$ cat src/rtl/packet_stats_pkg.sv
// rtl/packet_stats_pkg.sv - shared FSM state type and width helper for packet_stats
package packet_stats_pkg;

    typedef enum logic {
        IDLE = 1'b0,
        ACC  = 1'b1
    } state_t;

    // Sum width: sample width plus enough headroom for LENGTH additions.
    function automatic int calc_swidth(input int width, input int length);
        return width + $clog2(length);
    endfunction

endpackage

$ cat src/rtl/packet_stats_abs_sat.sv
// rtl/packet_stats_abs_sat.sv - saturating absolute value of a signed sample
module abs_sat #(
    parameter int WIDTH = 16
) (
    input  logic [WIDTH-1:0] data,
    output logic [WIDTH-1:0] mag
);

    localparam logic [WIDTH-1:0] MOST_NEG = {1'b1, {(WIDTH-1){1'b0}}};
    localparam logic [WIDTH-1:0] MOST_POS = {1'b0, {(WIDTH-1){1'b1}}};

    // The most negative value has no positive twin, so clamp it.
    always_comb begin
        if (data == MOST_NEG)
            mag = MOST_POS;
        else if (data[WIDTH-1])
            mag = -data;
        else
            mag = data;
    end

endmodule

$ cat src/rtl/packet_stats.sv
// rtl/packet_stats.sv - per-packet sum/peak/argmax with length check; PACKET_STATS_ABS_EN selects |data| peaks
module packet_stats
    import packet_stats_pkg::*;
#(
    parameter int NSINK  = 4,
    parameter int WIDTH  = 16,
    parameter int LENGTH = 256,
    localparam int AWIDTH = $clog2(LENGTH),
    localparam int BWIDTH = $clog2(NSINK),
    localparam int SWIDTH = calc_swidth(WIDTH, LENGTH)
) (
    input  logic              clk,
    input  logic              reset,
    input  logic              sink_valid,
    input  logic              sink_sop,
    input  logic              sink_eop,
    input  logic [WIDTH-1:0]  sink_data,
    output logic              source_valid,
    output logic [BWIDTH-1:0] source_channel,
    output logic [SWIDTH-1:0] source_sum,
    output logic [WIDTH-1:0]  source_max,
    output logic [AWIDTH-1:0] source_argmax,
    output logic              source_error
);

    state_t                   state, state_n;
    logic signed [SWIDTH-1:0] sum, sum_n;
    logic signed [WIDTH-1:0]  pk_max, pk_max_n, peak;
    logic [AWIDTH-1:0]        argmax, argmax_n, idx, idx_n, cur_idx;
    logic                     err, err_n, full, full_n;
    logic                     start, accept, at_last, done, pkt_err;
    logic [BWIDTH-1:0]        chan;

`ifdef PACKET_STATS_ABS_EN
    logic [WIDTH-1:0] mag;

    abs_sat #(.WIDTH(WIDTH)) u_abs_sat (
        .data (sink_data),
        .mag  (mag)
    );

    assign peak = $signed(mag);
`else
    assign peak = $signed(sink_data);
`endif

    always_ff @(posedge clk) begin
        if (reset)
            state <= IDLE;
        else
            state <= state_n;
    end

    // full marks that LENGTH samples are already in; any further beat is an overrun.
    always_comb begin
        state_n  = state;
        sum_n    = sum;
        pk_max_n = pk_max;
        argmax_n = argmax;
        idx_n    = idx;
        err_n    = err;
        full_n   = full;
        pkt_err  = 1'b0;
        start    = sink_valid && sink_sop;
        accept   = start || (sink_valid && state == ACC);
        cur_idx  = start ? '0 : idx;
        at_last  = (cur_idx == AWIDTH'(LENGTH - 1));
        done     = accept && sink_eop;
        if (accept) begin
            sum_n  = (start ? '0 : sum) + SWIDTH'($signed(sink_data));
            err_n  = start ? 1'b0 : (err | full);
            full_n = (start ? 1'b0 : full) | at_last;
            idx_n  = at_last ? cur_idx : cur_idx + 1'b1;
            if (start || peak > pk_max) begin
                pk_max_n = peak;
                argmax_n = cur_idx;
            end
            pkt_err = err_n | !at_last;
            state_n = sink_eop ? IDLE : ACC;
        end
    end

    always_ff @(posedge clk) begin
        if (reset) begin
            sum            <= '0;
            pk_max         <= '0;
            argmax         <= '0;
            idx            <= '0;
            err            <= 1'b0;
            full           <= 1'b0;
            chan           <= '0;
            source_valid   <= 1'b0;
            source_channel <= '0;
            source_sum     <= '0;
            source_max     <= '0;
            source_argmax  <= '0;
            source_error   <= 1'b0;
        end else begin
            sum          <= sum_n;
            pk_max       <= pk_max_n;
            argmax       <= argmax_n;
            idx          <= idx_n;
            err          <= err_n;
            full         <= full_n;
            source_valid <= done;
            if (done) begin
                source_channel <= chan;
                source_sum     <= sum_n;
                source_max     <= pk_max_n;
                source_argmax  <= argmax_n;
                source_error   <= pkt_err;
                chan           <= (chan == BWIDTH'(NSINK - 1)) ? '0 : chan + 1'b1;
            end
        end
    end

endmodule

$ cat config.mk
export PLATFORM = asap7
export DESIGN_NAME = packet_stats
export DESIGN_NICKNAME = d
export VERILOG_FILES = /design/src/rtl/packet_stats_pkg.sv /design/src/rtl/packet_stats_abs_sat.sv /design/src/rtl/packet_stats.sv
export SDC_FILE = /design/constraint.sdc
export NUM_CORES = 1
export LEC_CHECK = 0
export BUFFER_PORTS_ARGS = -buffer_cell BUFx4_ASAP7_75t_R
export CORE_MARGIN = 1.2
export CORE_UTILIZATION = 40
export CORNER = WC
export DETAILED_ROUTE_END_ITERATION = 8
export GPL_TIMING_DRIVEN = 0
export MAX_ROUTING_LAYER = M5
export SKIP_LAST_GASP = 1
export SYNTH_ARGS = -nofsm -noshare
export SYNTH_HDL_FRONTEND = slang
export SYNTH_HIERARCHICAL = 1
export SYNTH_MINIMUM_KEEP_SIZE = 0
export SYNTH_SLANG_ARGS = --single-unit
$ cat constraint.sdc
# times in ps, capacitances in fF
create_clock -name clk -period 740 [get_ports clk]
set_input_delay 0 -clock clk [delete_from_list [all_inputs] [get_ports clk]]
set_output_delay 0 -clock clk [all_outputs]
set_load 5 [all_outputs]
==> results.toml, run 1 <==
[sta]
timing.final.ws_setup_ps = 14.4
setup_tns_ps = 0
holdWs_ps = 1.71
max_freq_ghz = 1.38
final_max_slew_viol_count = 0
worst_pin_slew_ps = 150
final-hold-violation-count = 0
relSlewSlack_pct = 53.2
post-route-period-util_pct = 98.1
finalSetupViolCount = 0
period_minus_slack_ps = 726
clock_skew_ps = 12.3
grt_setup_unrepaired = "no"

[critical_path]
cp-end-kind = "flop"
cp_max_fo = 10
cp_data_required_time_ps = 849
critPathBufInv = 10
cp_top_family = "buffers and inverters"
cp-start-kind = "input pin"
cp_slowest_cell = "XNOR2x2"
slowest_delay_ps = 76
critPathMostFrequentCell = "BUFx6f"
arrival_ps = 835
cp_num_cells = 21
worstSetupPathType = "in2reg"
reg2reg_depth = 14
path_cells = "BUFx2 > BUFx6f > NAND2x2 > BUFx4f > BUFx6f > BUFx6f > BUFx6f > BUFx6f > AND3x1 > FAx1 > INVx1 > AO32x1 > OA22x2 > AO221x1 > AO21x1 > BUFx6f > AOI21x1 > XNOR2x2 > AO221x1 > AO32x1 > BUFx3"

[yosys]
ys_seq_area_share_pct = 29.0
synth_area_um2 = 114
syn_nets = 912
synthMostInstantiatedCell = "DFFHQNx1"
synth_top_area_share_pct = 29.0
synthTopCellsByCount = "DFFHQNx1, INVx1, BUFx2"
synth_area_leaders = "DFFHQNx1, OAI22x1, XNOR2x2, OA211x2, BUFx2"
synth_warnings = 32
synth_seq_cells = 113
async_flop_share_pct = 0
synthDistinctLibCells = 44
syn-instance-count = 890
syn_avg_cell_area_um2 = 0.128
synthFlopType = "DFFHQNx1"
synth_top_area_cell = "DFFHQNx1"

[floorplan]
core_area_um2 = 277
die_area_um2 = 371
fp.dieH_um = 19.3
die_w_um = 19.3
io-pin-count = 73
initial_core_util_pct = 41.1
rows = 61

[global_route]
gr-usage-m2_pct = 22.0
grt_busiest_layer = "M2"
gr-total-overflow = 0
grt_max_degree = 17
grtUsagem4_pct = 2.23
grt_pass1_vias = 7750
m3_usage_pct = 18.4
grt_pass1_wl_um = 4240
grt_usage_pct = 11.9

[power_and_ir_drop]
cellPowerDensity_nw_per_um2 = 3780
ir_worst_vdd_mv = 1.45
p_leak_nw = 1720
power_mw = 0.502

[placed_design]
dp_slack_ps = -79.2
dpl_cell_area_um2 = 124
gp_congestion = 0.621
port_buffers = 67
dp_hpwl_um = 2060

[clock_network]
clk-insertion-delay-late_ps = 128
cts_buffers = 17
ctsResizeCount = 0
cts_tree = "done"
h-tree-depth = 4
clock-sinks = 113
cts.clk_slew.worst_paths_ps = 23
cts-root-buf = "BUFx4"
clock_path_buffers = 2

[final_layout]
multi_input_area_um2 = 69.4
area_delta_synth_final_pct = 16.8
drive_gt1_share_pct = 43.6
nets = 1019
diodes = 0
design_area_um2 = 133
fillers = 1470
regArea_um2 = 33.0

[drt]
drc = 0
vias = 8557
first_pass_iters = 4
postRouteWirelength_um = 2780
final_antenna_net_count = 0
wl_per_cell_um = 2.45
drtIter0Drc = 213
detail_route.vias_per_cell = 7.56

[min_path]
whs_path_depth = 5
hp-class = "in2reg"

[run]
max-cap-violations = 0

[run_status]
status = "finished clean"
kinds of logic (layout without fill, tap and decap cells):
| family | Yosys count | in the layout | share of synthesized area, % |
|---|---|---|---|
| AOI/OAI and AO/OA | 297 | 297 | 32.8 |
| xor gates and xnor gates | 60 | 60 | 8.52 |
| adders and majority gates | 5 | 5 | 0.641 |
| buffers and inverters | 176 | 296 | 9.97 |
| DFF | 113 | 113 | 29.0 |
| and+or+nand+nor | 239 | 239 | 19.1 |
tightest hold or removal path: cells and delay by family:
kind / cells / cell delay [ps]
AND/OR/NAND/NOR: 1 / 19
buffers and inverters: 2 / 86
AO/OA/AOI/OAI: 2 / 44
power breakdown:
part           internal [mW]  switching, mW  leakage (nW)  total [mW]
combinational         0.0661         0.0714          1290       0.139
clock                  0.127         0.0704           128       0.198
sequential             0.157        0.00869           298       0.166
stage by stage:
step | utilization (%) | cells
2_1_floorplan | - | 890
3_3_place_gp | 44.9 | 1079
6_report | 48.0 | 1132
4_1_cts | 48.0 | 1131
5_1_grt | 48.0 | 1132
3_5_place_dp | 44.9 | 1079
cell usage in the layout, fill, tap and decap left out, types with 9 or more instances in the layout:
cell type and instances:
AO32x1 20, BUFx2 90, NOR2x1 59, AND3x1 18, AO21x1 59, AOI211x1 21, BUFx6f 9, DFFHQNx1 113
OA211x2 46, NAND2x1 36, AND2x2 49, OAI22x1 40, OR3x1 14, INVx1 87, OA21x2 29, BUFx4 68
OAI21x1 12, XNOR2x2 36, AND4x1 20, AO22x1 10, AO221x1 15, OR2x2 25, BUFx10 19, XOR2x2 20
AOI21x1 19
final cells by class:
type	instances	share of cell area, %
multi-input cells	601	52.3
flip-flops and latches	113	24.8
repair buffers	88	6.31
plain buffers	89	5.86
clock buffers	24	4.08
inverters	87	2.87
well taps	122	2.68
clock inverters	8	1.10
final timing paths:
kind / start / to / slack (ps)
hold reg to reg: source_sum[15] / source_sum[15] / 76
setup reg to reg: sum[0] / source_sum[14] / 70
hold / removal: sink_data[4] / source_max[4] / 2
setup / recovery: sink_sop / source_sum[14] / 14
registers in the layout (all words and copies together), names as in the netlist, 8 cells and up:
register	flops
argmax	8
idx	8
pk_max	16
source_argmax	8
source_max	16
source_sum	24
sum	24
layer usage:
| metal | share of wire, % | wire [um] |
|---|---|---|
| M3 | 48 | 1340 |
| M7 | 0 | 0 |
| M4 | 6.8 | 190 |
| M6 | 0 | 0 |
| M2 | 43 | 1200 |
| M5 | 2.0 | 55 |
what timing repair did:
action | in CTS | in global routing
hold buffers | 20 | 0
setup buffers | 0 | 1
endpoints found under the hold margin | 53 | 0
endpoints found under the setup margin | 0 | 1
(Power assumes the default switching activity.)
==> inputs of run 2 (changes only) <==
CELL_PAD_IN_SITES_DETAIL_PLACEMENT = 1   (was unset)
CELL_PAD_IN_SITES_GLOBAL_PLACEMENT = 2   (was unset)
CORE_UTILIZATION = 36   (was 40)
PLACE_DENSITY_LB_ADDON = 0.1   (was unset)
==> run 2 against run 1 <==
- highest routed layer unchanged
- die area grew 9.7%
- via count grew 1.0%
- final cell count grew 0.80%
- sequential power is essentially flat
- total power shrank 4.6%
==> results.toml, run 2 (synthesis gave the netlist of run 1 again) <==
[clock_network]
h-tree-depth = 4
cts_tree = "done"
cts-root-buf = "BUFx4"
cts.clk_slew.worst_paths_ps = 22
clock_path_buffers = 2
cts_buffers = 17
clock-sinks = 113
clk-insertion-delay-late_ps = 126

[critical_path]
r2r-start = "sum[0]"
cp_max_fo = 10
slowest_delay_ps = 66
cp_slowest_cell = "XNOR2x2"
cp-start-kind = "input pin"
cp_data_required_time_ps = 849
r2r_slack_ps = 84
critPathMostFrequentCell = "BUFx6f"
cp-end-kind = "flop"
worstSetupPathType = "in2reg"
r2r_end = "source_sum[14]"
reg2reg_depth = 14
arrival_ps = 827
path_cells = "BUFx2 > BUFx6f > NAND2x2 > BUFx4f > BUFx6f > BUFx6f > BUFx6f > BUFx6f > AND3x1 > FAx1 > INVx1 > AO32x1 > OA22x2 > AO221x1 > AO21x1 > BUFx6f > AOI21x1 > XNOR2x2 > AO221x1 > AO32x1 > BUFx3"

[sta]
setup_tns_ps = 0
final-hold-violation-count = 0
worst_pin_slew_ps = 142
finalSetupViolCount = 0
grt_setup_unrepaired = "no"
max_freq_ghz = 1.39
post-route-period-util_pct = 97.0
relSlewSlack_pct = 55.8
holdWs_ps = 4.82
clock_skew_ps = 8.13
period_minus_slack_ps = 718
final_max_slew_viol_count = 0

[min_path]
min_to = "source_max[14]"
hp-class = "in2reg"
whs_path_depth = 5
min-delay-start = "sink_data[14]"

[final_layout]
reg_top3 = "source_sum (24), sum (24)"
layout_commonest_cell = "DFFHQNx1"
design_area_um2 = 132
drive_gt1_share_pct = 43.6
multi_input_area_um2 = 69.4
diodes = 0
regArea_um2 = 33.0
fillers = 1966
nets = 1022
final_cell_mix = "DFFHQNx1, BUFx2, INVx1"
area_delta_synth_final_pct = 15.8

[drt]
first_pass_iters = 4
drc = 0
wl_per_cell_um = 2.71
detail_route.vias_per_cell = 7.57
postRouteWirelength_um = 3100
final_antenna_net_count = 0
vias = 8643
drtIter0Drc = 207

[power_and_ir_drop]
ir_worst_vdd_mv = 1.46
cellPowerDensity_nw_per_um2 = 3640
p_leak_nw = 1700

[floorplan]
core_area_um2 = 311
die_area_um2 = 407
fp.dieH_um = 20.2
rows = 65
initial_core_util_pct = 36.6
io-pin-count = 73
die_w_um = 20.2

[run_status]
status = "finished clean"

[global_route]
grt_max_degree = 17
gr-total-overflow = 0
grt_usage_pct = 12.1
grt_pass1_wl_um = 4650
grt_pass1_vias = 8126

[run]
max-cap-violations = 0

[placed_design]
dp_hpwl_um = 2290
gp_congestion = 0.603
dpl_cell_area_um2 = 125
port_buffers = 67
==> run 2: cell types whose count changed in the layout (fill, tap and decap cells not counted) <==
cell,change
INVx6,-1
BUFx2,+5
INVx5,-1
INVx3,+3
CKINVDCx5p33,-3
BUFx4f,+1
BUFx10,-2
BUFx24,-1
==> run 2: worst max-delay path, delay by kind of cell <==
kind / cells / cell delay, ps
buffers and inverters: 10 / 342
AO/OA/AOI/OAI: 7 / 306
XOR/XNOR: 1 / 66
adder cells (fa/ha/maj): 1 / 45
AND/OR/NAND/NOR: 2 / 61
==> run 2: timing repair <==
item                       CTS  global route
hold buffers                21             0
gates resized for setup      0             0
setup buffers                0             3
hold endpoints to repair    55             0
setup endpoints to repair    0             1
==> run 2: worst max path at each step <==
stage / from / endpoint / depth (start not counted)
after floorplan: sink_sop / source_sum[14] / 20
after global placement: sink_valid / source_sum[14] / 20
after detailed placement: sink_valid / source_sum[14] / 20
after CTS: sink_sop / source_sum[14] / 21
after global routing: sink_sop / source_sum[14] / 21
final: sink_sop / source_sum[14] / 21
==> run 2: cell type report <==
cell class,instances,area share [%]
Sequential cell,113,25.0
Buffer,89,5.90
Tap cell,130,2.88
Clock buffer,24,3.67
Clock inverter,6,0.377
Inverter,87,2.89
Multi-Input combinational cell,601,52.7
Timing Repair Buffer,91,6.52
==> run 2: report_power, final <==
part | total [mW] | switching, mW | internal [mW]
clock | 0.173 | 0.0637 | 0.109
combinational | 0.140 | 0.0723 | 0.0664
sequential | 0.166 | 0.00885 | 0.157
==> run 2: layer usage <==
metal  share of wire, %  vias to the layer above  global-route usage (%)  wire length (um)
M6                    0                        0                       -                 0
M5                  1.7                        0                    1.83                54
M1                    -                     3345                       -                 -
M7                    0                        -                       -                 0
M4                  4.0                       56                    1.85               125
M2                   45                     4976                    22.1              1390
M3                   49                      266                    19.0              1520
==> run 2: per-stage QoR <==
step / utilization, % / setup WS (ps) / std cells / power [mW]
floorplan: - / 5.09 / 890 / 0.283
finish: 42.3 / 22.1 / 1141 / 0.479
global route: 42.3 / 4.39 / 1141 / 0.494
CTS: 42.3 / 6.13 / 1138 / 0.482
global placement: 40.1 / -87.0 / 1087 / 0.309
detailed placement: 40.1 / -94.6 / 1087 / 0.309
